File: src/rtl/credit_flit_sender.sv
// credit_flit_sender: credit-based flit transmitter feeding an NI receive FIFO
// over a link with no ready. Never sends a flit without a credit, tracks
// HEAD/BODY/TAIL packet framing and raises a sticky protocol-error flag.
// Optional feature macro: CREDIT_SENDER_PKT_CNT_EN enables the 16-bit packet
// counter on pkt_cnt_o; without it pkt_cnt_o is tied to zero.

`ifndef DW
`define DW 34
`endif
`ifndef HEAD
`define HEAD 2'b10
`endif
`ifndef BODY
`define BODY 2'b00
`endif
`ifndef TAIL
`define TAIL 2'b01
`endif

module credit_flit_sender #(
    parameter int unsigned CREDIT_MAX = 4,
    parameter int unsigned CW         = 3
) (
    input  logic             clk_i,
    input  logic             rst_i,
    input  logic             valid_i,
    input  logic [`DW-1:0]   data_i,
    output logic             ready_o,
    output logic             valid_o,
    output logic [`DW-1:0]   data_o,
    input  logic             credit_upd_i,
    output logic [CW-1:0]    credit_o,
    output logic             proto_err_o,
    output logic [15:0]      pkt_cnt_o
);

    typedef enum logic {
        IDLE   = 1'b0,
        IN_PKT = 1'b1
    } state_t;

    state_t       state;
    state_t       state_next;
    logic         accept;
    logic [1:0]   flit_type;
    logic         framing_err;
    logic         tail_done;
    logic         credit_overflow;
    logic [CW-1:0] credit;

    assign flit_type = data_i[`DW-1:`DW-2];
    assign ready_o   = (credit != '0);
    assign accept    = valid_i & ready_o;
    assign credit_o  = credit;

    // A credit return with no pending debit while already full is a protocol error.
    assign credit_overflow = ~accept & credit_upd_i & (credit == CW'(CREDIT_MAX));

    // Output register: launch one flit per accept, hold data otherwise.
    always_ff @(posedge clk_i) begin
        if (rst_i) begin
            valid_o <= 1'b0;
            data_o  <= '0;
        end else begin
            valid_o <= accept;
            if (accept) begin
                data_o <= data_i;
            end
        end
    end

    // Credit counter: debit on accept, credit on return, saturate at the maximum.
    always_ff @(posedge clk_i) begin
        if (rst_i) begin
            credit <= CW'(CREDIT_MAX);
        end else if (accept && !credit_upd_i) begin
            credit <= credit - CW'(1);
        end else if (!accept && credit_upd_i && !credit_overflow) begin
            credit <= credit + CW'(1);
        end
    end

    // Framing state register.
    always_ff @(posedge clk_i) begin
        if (rst_i) begin
            state <= IDLE;
        end else begin
            state <= state_next;
        end
    end

    // Framing next-state: advance on accepted flits; bad flits leave the state unchanged.
    always_comb begin
        state_next  = state;
        framing_err = 1'b0;
        tail_done   = 1'b0;
        if (accept) begin
            unique case (state)
                IDLE: begin
                    if (flit_type == `HEAD) begin
                        state_next = IN_PKT;
                    end else begin
                        framing_err = 1'b1;
                    end
                end
                IN_PKT: begin
                    if (flit_type == `TAIL) begin
                        state_next = IDLE;
                        tail_done  = 1'b1;
                    end else if (flit_type != `BODY) begin
                        framing_err = 1'b1;
                    end
                end
                default: state_next = IDLE;
            endcase
        end
    end

    // Sticky protocol-error flag, cleared only by reset.
    always_ff @(posedge clk_i) begin
        if (rst_i) begin
            proto_err_o <= 1'b0;
        end else if (framing_err || credit_overflow) begin
            proto_err_o <= 1'b1;
        end
    end

`ifdef CREDIT_SENDER_PKT_CNT_EN
    logic [15:0] pkt_cnt;

    // Packet counter: one per TAIL closing a packet, wrapping at 16 bits.
    always_ff @(posedge clk_i) begin
        if (rst_i) begin
            pkt_cnt <= '0;
        end else if (tail_done) begin
            pkt_cnt <= pkt_cnt + 16'd1;
        end
    end

    assign pkt_cnt_o = pkt_cnt;
`else
    logic unused_tail_done;

    assign unused_tail_done = tail_done;
    assign pkt_cnt_o        = '0;
`endif

endmodule
File: config.mk
export PLATFORM = asap7
export DESIGN_NAME = credit_flit_sender
export DESIGN_NICKNAME = d
export VERILOG_FILES = /design/src/rtl/credit_flit_sender.sv
export SDC_FILE = /design/constraint.sdc
export NUM_CORES = 1
export LEC_CHECK = 0
export BUFFER_PORTS_ARGS = -buffer_cell BUFx2_ASAP7_75t_R
export CORE_UTILIZATION = 52
export CORNER = BC
export DETAILED_ROUTE_END_ITERATION = 16
export GPL_ROUTABILITY_DRIVEN = 0
export PLACE_DENSITY = 0.86
export SYNTH_ARGS = -nofsm -noshare
export SYNTH_HDL_FRONTEND = slang
export SYNTH_SLANG_ARGS = --single-unit
File: constraint.sdc
# times in ps, capacitances in fF
create_clock -name clk_i -period 260 [get_ports clk_i]
set_clock_uncertainty 15 [all_clocks]
set_input_delay 0 -clock clk_i [delete_from_list [all_inputs] [get_ports clk_i]]
set_output_delay 0 -clock clk_i [all_outputs]
set_load 5 [all_outputs]
Yosys cells after proc, flatten, opt, wreduce, memory -nomap -nowiden
Cells that the tools add are included.

Register bits after elaboration: 40. Word-level logic and storage cells: 35.

Muxes and demuxes: 10. Add/subtract/negate cells: 2. Reductions and logical operators: 10. Bitwise logic cells: 5. Equality and inequality tests: 3.

Operator list (number): $mux 1 (6); $mux 3 (2); $pmux 1 s2 (2); $reduce_bool 2->1 (2); $add 3x1->3 const B (1); $and 1x1->1 (3); $eq 3x3->1 const B (1); $logic_and 1x1->1 (3); $logic_not 1->1 (3); $reduce_bool 3->1 (1); $sub 3x1->3 const B (1); $eq 2x1->1 const B (1); $eq 2x2->1 const B (1); $not 1->1 (2); $logic_or 1x1->1 (1).

Depth between registers and ports, before layout
Gate-level depths: netlist (run 1).

Depth after elaboration: 9. Mapped depth: 5. Gate-level depth less buffers: 4.

Worst setup path after synthesis (run 1)
Ideal clock, no wire load.

Path type: reg-to-reg. Start: register credit[1] (netlist: credit_o[1]). End: register data_o[32]. Data required time: 229.8 ps. Library setup time: 15.2 ps. Arrival: 138.8 ps. Period minus slack after synthesis: 169.0 ps. Buffers on the path: 2. Slack: 91.0 ps. Cell stages (with the launch flop): 6. Cell sequence: DFFHQNx1 NAND3x2 BUFx6f BUFx12f AO21x1 AND3x2.

Word-level cells in the longest chain between the ends: 2.

Ends and longest elaborated chain: start: declaration (RTL line 49) `logic [CW-1:0] credit;`; start signal: assignment (RTL line 75) `credit <= CW'(CREDIT_MAX);`; start signal: assignment (RTL line 77) `credit <= credit - CW'(1);`; start signal: assignment (RTL line 79) `credit <= credit + CW'(1);`; $reduce_bool 3->1 (RTL line 52) `assign ready_o = (credit != '0);`; via ready_o (RTL line 28) `output logic ready_o,`; $and 1x1->1 (RTL line 53) `assign accept = valid_i & ready_o;`; end signal: assignment (RTL line 67) `data_o <= data_i;`; end: declaration (RTL line 30) `` output logic [`DW-1:0] data_o, ``.

The timed path passes the listed nets, and every way through them passes these cells. A chain may end at the register's enable or synchronous reset.

Worst setup path after layout (run 1)
Start: register credit[1] (netlist: credit_o[1]). End: register data_o[9].

Word-level cells in the longest chain between the ends: 2.

Ends and longest elaborated chain (RTL line): $reduce_bool 3->1 (52); $and 1x1->1 (53).

No other way between the ends.

==> flow_summary.yaml, run 1 <==
run_status:
  outcome: "complete, no violations"
worst_setup_path:
  timing.rr.start: "credit_o[1]"
  criticalPathCategory: "register to register"
  r2r_cells: 5
  endpoint_kind: "register"
  cp_data_required_time_ps: 276
  rrSetupSlack_ps: 54
  r2r-end: "data_o[9]"
  arrival_ps: 222
  cp_max_fo: 37
  worst_setup_path_start_kind: "register"
clock_tree:
  root_buffer: "BUFx2"
  cts_buffers: 5
  clock_latency_ps: 38
  cts_tree: "built"
  clockBufferDepth: 2
  clk_pin_slew_worst_paths_ps: 27
  cts.sinks: 40
  htreeDepth: 2
  postCtsSetupBuffers: 0
global_route:
  grt_use_total_pct: 9.64
  overflow: 0
  grt_pass1_vias: 2471
  grt_pass1_wl_mm: 1.07
  grt_max_degree: 38
finish:
  final_cell_area_um2: 42.4
  fillCellCount: 223
  syn2layout_area_growth_pct: 56.6
  diodes: 0
  drive_above_1_share_pct: 62.9
  nets: 458
sta:
  fin_setup_tns_ps: 0
  finalSetupViolCount: 0
  finalCritPeriodShare_pct: 79.1
  worst_pin_slew_ps: 146
  hold_viol: 0
  min_period_ps: 206
  slew_violations: 0
  clock.fmax_mhz: 4860
  slew_headroom_pct: 54.3
  rsz0062_at_grt: "no"
yosys:
  ys_types: 27
  ys_seq_elements: 40
  synth_top_area_share_pct: 43.1
  synth_top_area_cell: "DFFHQNx1"
  avgSynthCellArea_um2: 0.124
  ys.flop_type: "DFFHQNx1"
  ys_warn_count: 1
  ys_async_sr_fraction_pct: 0
  syn-cell-area_um2: 27.1
  synth.area.top_cells: "DFFHQNx1 (43%), OA211x2 (15%), AO21x1 (12%)"
  synth_cells: 218
  synth.most_common_cell: "INVx1"
  seq_area_frac_synth_pct: 43.1
  synth_common_cells: "INVx1 (41), DFFHQNx1 (40), AO21x1 (38)"
die:
  initial_core_util_pct: 53.7
  chipHeight_um: 9.22
  io_pins: 94
  rows: 26
  die_w_um: 9.22
  coreArea_um2: 50.4
  dieArea_um2: 85.0
detailed_routing:
  routed_wl_um: 777
  wl_m4_um: 65
  drtIter0Drc: 51
  antenna_left: 0
  via_per_inst: 5.85
  vias: 2766
  drt_first_pass_iters: 4
  wl_per_cell_um: 1.64
  route.m3.wl_um: 417
  m2_length_um: 249
  drcViolationCount: 0
min_path:
  hp-start: "data_i[11]"
  hp-class: "input pin to register"
  hold_depth: 5
  worstHoldEndpoint: "data_o[11]"
pwr:
  power.density_nw_per_um2: 16300
  ir_drop_mv: 4.46
  p_leak_nw: 23.9
place:
  place_area_um2: 32.2
  hpwl_um: 401
  io_buffers: 77
run:
  cap_violations: 0
-- how the worst max path moves through the flow --
stage	start	slack, ps	cells past startpoint	to
6_report	credit_o[1]	54	5	data_o[9]
3_3_place_gp	credit_o[1]	77	4	data_o[2]
4_1_cts	credit_o[1]	57	3	ready_o
5_1_grt	credit_o[0]	50	3	ready_o
3_5_place_dp	credit_o[1]	76	4	data_o[19]
2_1_floorplan	credit_o[1]	91	5	data_o[32]
-- sequential cells by signal, summed over array words and instances (netlist names) --
register	cells
data_o	34
proto_err_o	1
credit_o	3
valid_o	1
state	1
-- metal layers --
| layer | track usage [%] | vias up | share of wire [%] |
|---|---|---|---|
| M1 | - | 1096 | - |
| M2 | 20.0 | 1420 | 32 |
| M3 | 18.8 | 194 | 54 |
| M4 | 3.61 | 56 | 8.4 |
| M5 | 4.72 | 0 | 5.7 |
| M6 | 0 | 0 | 0 |
| M7 | 0 | - | 0 |
-- critical path, cell delays in order, from the launching register on --
cell and delay (ps):
DFFHQNx1 56, NAND3x2 22, BUFx3 35, AO21x1 23
OA211x2 20, BUFx2 14
-- power by group --
part | switching (mW) | internal, mW | leakage (nW) | total, mW
clock network | 0.0743 | 0.0450 | 0.391 | 0.119
logic | 0.148 | 0.142 | 17.1 | 0.289
registers | 0.0142 | 0.268 | 6.40 | 0.283
total | 0.236 | 0.455 | 23.9 | 0.691
-- timing repair --
action	4_1_cts	5_1_grt
resized for setup	0	0
hold endpoints to repair	40	24
hold buffers	101	31
-- logic make-up after synthesis --
group | share of synthesized area, %
flip-flops | 43.1
XOR/XNOR | 0.592
other | 0.161
AO/OA/AOI/OAI | 29.6
AND/OR/NAND/NOR | 8.18
buffers and inverters | 18.4
-- per-stage QoR --
step                hold WS (ps)  utilization (%)  total power, mW  std cells  setup WS (ps)
floorplan                  -20.3                -            0.483        233           91.0
global route               0.523             84.2            0.708        473           50.1
detailed placement         -1.33             63.8            0.517        333           75.8
global placement           -1.70             63.8            0.515        333           77.5
finish                     0.854             84.2            0.691        473           54.4
CTS                        -35.2             79.7            0.673        442           57.2
-- layout by cell type, fill, tap and decap left out, drive strengths merged, types with 3 or more instances in the layout --
master / count
AO21: 38
DFFHQN: 40
NOR2: 3
AND3: 6
INV: 44
TIELO: 16
OA211: 34
OR3: 4
BUF: 220
-- layout make-up --
cell class,instances,area [um^2],share of cell area [%]
multi-input cells,101,10.4,24.5
well taps,52,1.52,3.57
repair buffers,212,15.6,36.7
tie cells,16,0.700,1.65
flip-flops and latches,40,11.7,27.5
clock buffers,8,0.627,1.48
inverters,44,1.97,4.64
Note: power is estimated with default switching activity, not from simulation.
==> run 2: changes to the inputs <==
- CORE_UTILIZATION: 52 -> 48
- PLACE_DENSITY: 0.86 -> 0.81
- clock period: 260 -> 210 ps (I/O delays scaled with it)
==> run 2 against run 1 <==
Compared with the run above: the run now ends with setup timing unresolved; non-clock buffer count up 18; critical path depth down 2; sequential cell count unchanged; count of clock-buffer cells in the layout unchanged; combinational power up 26%; global-route usage down 0.36 points; worst hold slack better by 0.84 ps.
==> flow_summary.yaml, run 2 (synthesis results as in run 1) <==
sta:
  worst_pin_slew_ps: 117
  finalCritPeriodShare_pct: 102
  slew_violations: 0
  finalSetupViolCount: 1
  min_period_ps: 213
  clock.fmax_mhz: 4690
  layout_setup_ws_ps: -3.15
  hold_viol: 0
  slew_headroom_pct: 63.6
place:
  hpwl_um: 411
  dp.cells: 337
  place_area_um2: 32.4
  io_buffers: 77
global_route:
  overflow: 0
  grt_max_degree: 38
  grt_pass1_vias: 2577
  grt_pass1_wl_mm: 1.08
  grt_use_total_pct: 9.28
finish:
  regMostFlops: "data_o"
  diodes: 0
  stdcell_count: 493
  syn2layout_area_growth_pct: 64.4
  final_cell_area_um2: 44.5
  fillCellCount: 232
  largest_reg_flops: 34
  final_common_cell: "BUFx2"
  final_util_pct: 82.0
  nets: 476
  drive_above_1_share_pct: 64.7
  final_cell_mix: "BUFx2 (230), INVx1 (41), DFFHQNx1 (39)"
clock_tree:
  clock_latency_ps: 40
  cts_buffers: 5
  htreeDepth: 2
  cts_tree: "built"
  postCtsSetupBuffers: 0
  clk_pin_slew_worst_paths_ps: 28
  clockBufferDepth: 2
  root_buffer: "BUFx2"
  cts.sinks: 40
detailed_routing:
  drt_first_pass_iters: 3
  routed_wl_um: 767
  wl_per_cell_um: 1.56
  vias: 2821
  via_per_inst: 5.72
  drcViolationCount: 0
  drtIter0Drc: 29
  antenna_left: 0
min_path:
  hold_depth: 6
  hp-class: "input pin to register"
run_status:
  outcome: "complete, but fails checks"
  violations: "setup timing"
worst_setup_path:
  arrival_ps: 198
  worst_setup_path_start_kind: "register"
  criticalPathCategory: "register to primary output"
  rrSetupSlack_ps: 7
  endpoint_kind: "primary output"
  cp_data_required_time_ps: 195
  r2r_cells: 5
  cp_max_fo: 37
pwr:
  ir_drop_mv: 7.07
  total_power_mw: 0.989
  power.density_nw_per_um2: 22200
  p_leak_nw: 25.5
die:
  die_w_um: 9.51
  rows: 27
  io_pins: 94
  coreArea_um2: 54.3
  dieArea_um2: 90.5
  initial_core_util_pct: 49.9
  chipHeight_um: 9.51
run:
  cap_violations: 0
[run 2: final cells by class]
type / instances / area (um^2) / area share (%)
Clock buffer: 8 / 1.36 / 3.05
Multi-Input combinational cell: 101 / 10.4 / 23.3
Sequential cell: 40 / 11.7 / 26.2
Tap cell: 54 / 1.57 / 3.54
Tie cell: 16 / 0.700 / 1.57
Inverter: 44 / 1.97 / 4.42
Timing Repair Buffer: 230 / 16.9 / 37.9
[run 2: path summary, 6_finish.rpt]
check,startpoint,end
setup / recovery,credit_o[0],ready_o
setup reg to reg,credit_o[0],data_o[24]
hold reg to reg,data_o[32],data_o[32]
hold / removal,data_i[33],proto_err_o
[run 2: routing by layer]
layer	share of wire, %	vias to the layer above	GRT usage, %	routed length (um)
M6	0	0	0	0
M7	0	-	0	0
M5	5.7	0	4.41	44
M4	11	53	3.58	81
M1	-	1133	-	-
M2	30	1433	17.1	232
M3	53	202	20.0	408
[run 2: worst max-delay path: stages, from the launching register on]
cell and delay (ps):
DFFHQNx1 58, NAND3x2 20, BUFx4 35, BUFx2 30
[run 2: metrics by stage]
stage / setup TNS, ps / hold slack [ps] / setup slack [ps]
2_1_floorplan: 0 / -20.3 / 41.0
3_3_place_gp: 0 / -1.74 / 27.6
6_report: -3.15 / 1.70 / -3.15
4_1_cts: 0 / -37.0 / 3.12
3_5_place_dp: 0 / -1.52 / 24.5
5_1_grt: -8.29 / 0.882 / -8.29
[run 2: repair_timing]
action | 4_1_cts | 5_1_grt
endpoints found under the hold margin | 40 | 37
hold buffers | 101 | 47
endpoints found under the setup margin | 0 | 1
gates resized for setup | 0 | 2
[run 2: report_power, final]
| part | switching [mW] | internal (mW) |
|---|---|---|
| clock | 0.104 | 0.170 |
| combinational | 0.183 | 0.181 |
| sequential | 0.0176 | 0.333 |
==> run 3: changes to the inputs <==
- CORE_UTILIZATION: 48 -> 30
- PLACE_DENSITY: 0.81 -> default
==> run 3 against run 2 <==
Compared with the run above: the run now ends clean; count of clock-buffer cells in the layout fell by 1; sequential cell count did not move; core utilization fell by 31 points; maximum frequency rose by 8.8%; sequential share of layout area rose by 0.16 points; die area rose by 46%; clock power fell by 37%; worst hold slack got worse by 0.13 ps.
==> flow_summary.yaml, run 3 (synthesis results as in run 1) <==
worst_setup_path:
  cp_data_required_time_ps: 228
  path_buf_inv: 3
  endpoint_kind: "register"
  max_stage_delay_ps: 57
  arrival_ps: 214
  cpMostUsedCell: "BUFx2"
  path_delay_family: "flip-flops"
  worst_setup_path_start_kind: "register"
  crit_chain: "NAND3x2 > NAND2x1 > BUFx6f > OR2x2 > BUFx2 > AOI211x1 > BUFx2"
  criticalPathCategory: "register to register"
  cp_max_fo: 35
  cp_slowest_cell: "DFFHQNx1"
global_route:
  grt_pass1_wl_mm: 1.06
  grt_use_total_pct: 6.01
  busiest_layer: "M3"
  grt_max_degree: 36
  overflow: 0
  m3_usage_pct: 12.4
  grt_util_m4_pct: 1.97
  grtUsagem2_pct: 11.9
  grt_pass1_vias: 2541
die:
  dieArea_um2: 132
  coreArea_um2: 86.8
  die_w_um: 11.5
  io_pins: 94
  chipHeight_um: 11.5
  initial_core_util_pct: 31.2
  rows: 34
place:
  hpwl_um: 437
  io_buffers: 77
  dp.cells: 351
  place_area_um2: 32.8
  dp_slack_ps: 34.5
clock_tree:
  root_buffer: "BUFx2"
  cts_resized: 0
  clockBufferDepth: 2
  cts_buffers: 5
  cts_tree: "built"
  clock_latency_ps: 39
  clk_pin_slew_worst_paths_ps: 27
  cts.sinks: 40
  htreeDepth: 2
sta:
  fin_setup_tns_ps: 0
  rsz0062_at_grt: "no"
  finalSetupViolCount: 0
  fin_hold_ws_ps: 1.56
  slew_violations: 0
  worst_pin_slew_ps: 74.7
  clock.fmax_mhz: 5100
  hold_viol: 0
  layout_setup_ws_ps: 14.1
  slew_headroom_pct: 76.7
  finalCritPeriodShare_pct: 93.3
  min_period_ps: 196
detailed_routing:
  via_per_inst: 5.38
  wl_per_cell_um: 1.47
  routed_wl_um: 740
  vias: 2716
  drcViolationCount: 0
  antenna_left: 0
  drtIter0Drc: 53
  drt_first_pass_iters: 3
finish:
  stdcell_count: 505
  drive_above_1_share_pct: 64.3
  regMostFlops: "data_o"
  nets: 474
  final_common_cell: "BUFx2"
  final_cell_area_um2: 44.2
  diodes: 0
  largest_reg_flops: 34
  syn2layout_area_growth_pct: 63.2
  final_util_pct: 51.0
  final_cell_mix: "BUFx2 (229), INVx1 (41), DFFHQNx1 (40)"
run:
  cap_violations: 0
pwr:
  seq_power_share_pct: 39.6
  switchingPower_mw: 0.296
  power.density_nw_per_um2: 19900
  ir_drop_mv: 4.39
  p_leak_nw: 24.8
  total_power_mw: 0.882
  power.share.clock_pct: 19.6
  p_sw_share_pct: 33.5
  p_comb_share_pct: 40.8
  power.internal_mw: 0.586
min_path:
  hp-class: "input pin to register"
run_status:
  outcome: "complete, no violations"
[run 3: changes by cell type in the layout (fill, tap and decap cells not counted)]
cell	delta
BUFx24	-2
BUFx12	+1
BUFx2	-1
BUFx4	-1
BUFx4f	-1
BUFx6f	+1
DFFHQNx1	+1
DFFHQNx2	-1
INVx3	+1
[run 3: per-layer routing]
metal / wire, um / vias to the layer above / share of wire, %
M5: 59 / 0 / 8.0
M6: 0 / 0 / 0
M1: - / 1128 / -
M4: 55 / 62 / 7.4
M2: 247 / 1380 / 33
M7: 0 / - / 0
M3: 377 / 146 / 51
[run 3: path summary, 6_finish.rpt]
kind,start,to,slack (ps),cells past startpoint
min,credit_upd_i,credit_o[2],2,5
max reg2reg,credit_o[0],state,14,7
min reg2reg,data_o[32],data_o[32],43,3
max,credit_o[0],state,14,7
[run 3: final cells by class]
type	count	area (um^2)
Fill cell	464	42.5
Timing Repair Buffer	228	16.8
Sequential cell	40	11.7
Multi-Input combinational cell	101	10.4
Tap cell	68	1.98
Inverter	44	1.97
Tie cell	16	0.700
Clock buffer	7	0.671
Clock inverter	1	0.0729
[run 3: repair_timing]
action,in CTS,in global routing
endpoints found under the setup margin,0,0
hold buffers,102,44
setup buffers,0,0
endpoints found under the hold margin,40,37
[run 3: worst reg2reg max path, stage by stage, from the launching register on]
cell and delay [ps]:
DFFHQNx1 57, NAND3x2 23, NAND2x1 10, BUFx6f 23
OR2x2 22, BUFx2 14, AOI211x1 10, BUFx2 15
[run 3: power by group through the flow]
stage | logic [mW] | registers, mW | clock network [mW]
global route | 0.374 | 0.351 | 0.183
floorplan | 0.240 | 0.359 | 0
finish | 0.360 | 0.349 | 0.173
global placement | 0.283 | 0.360 | 0
CTS | 0.339 | 0.349 | 0.174
detailed placement | 0.284 | 0.360 | 0
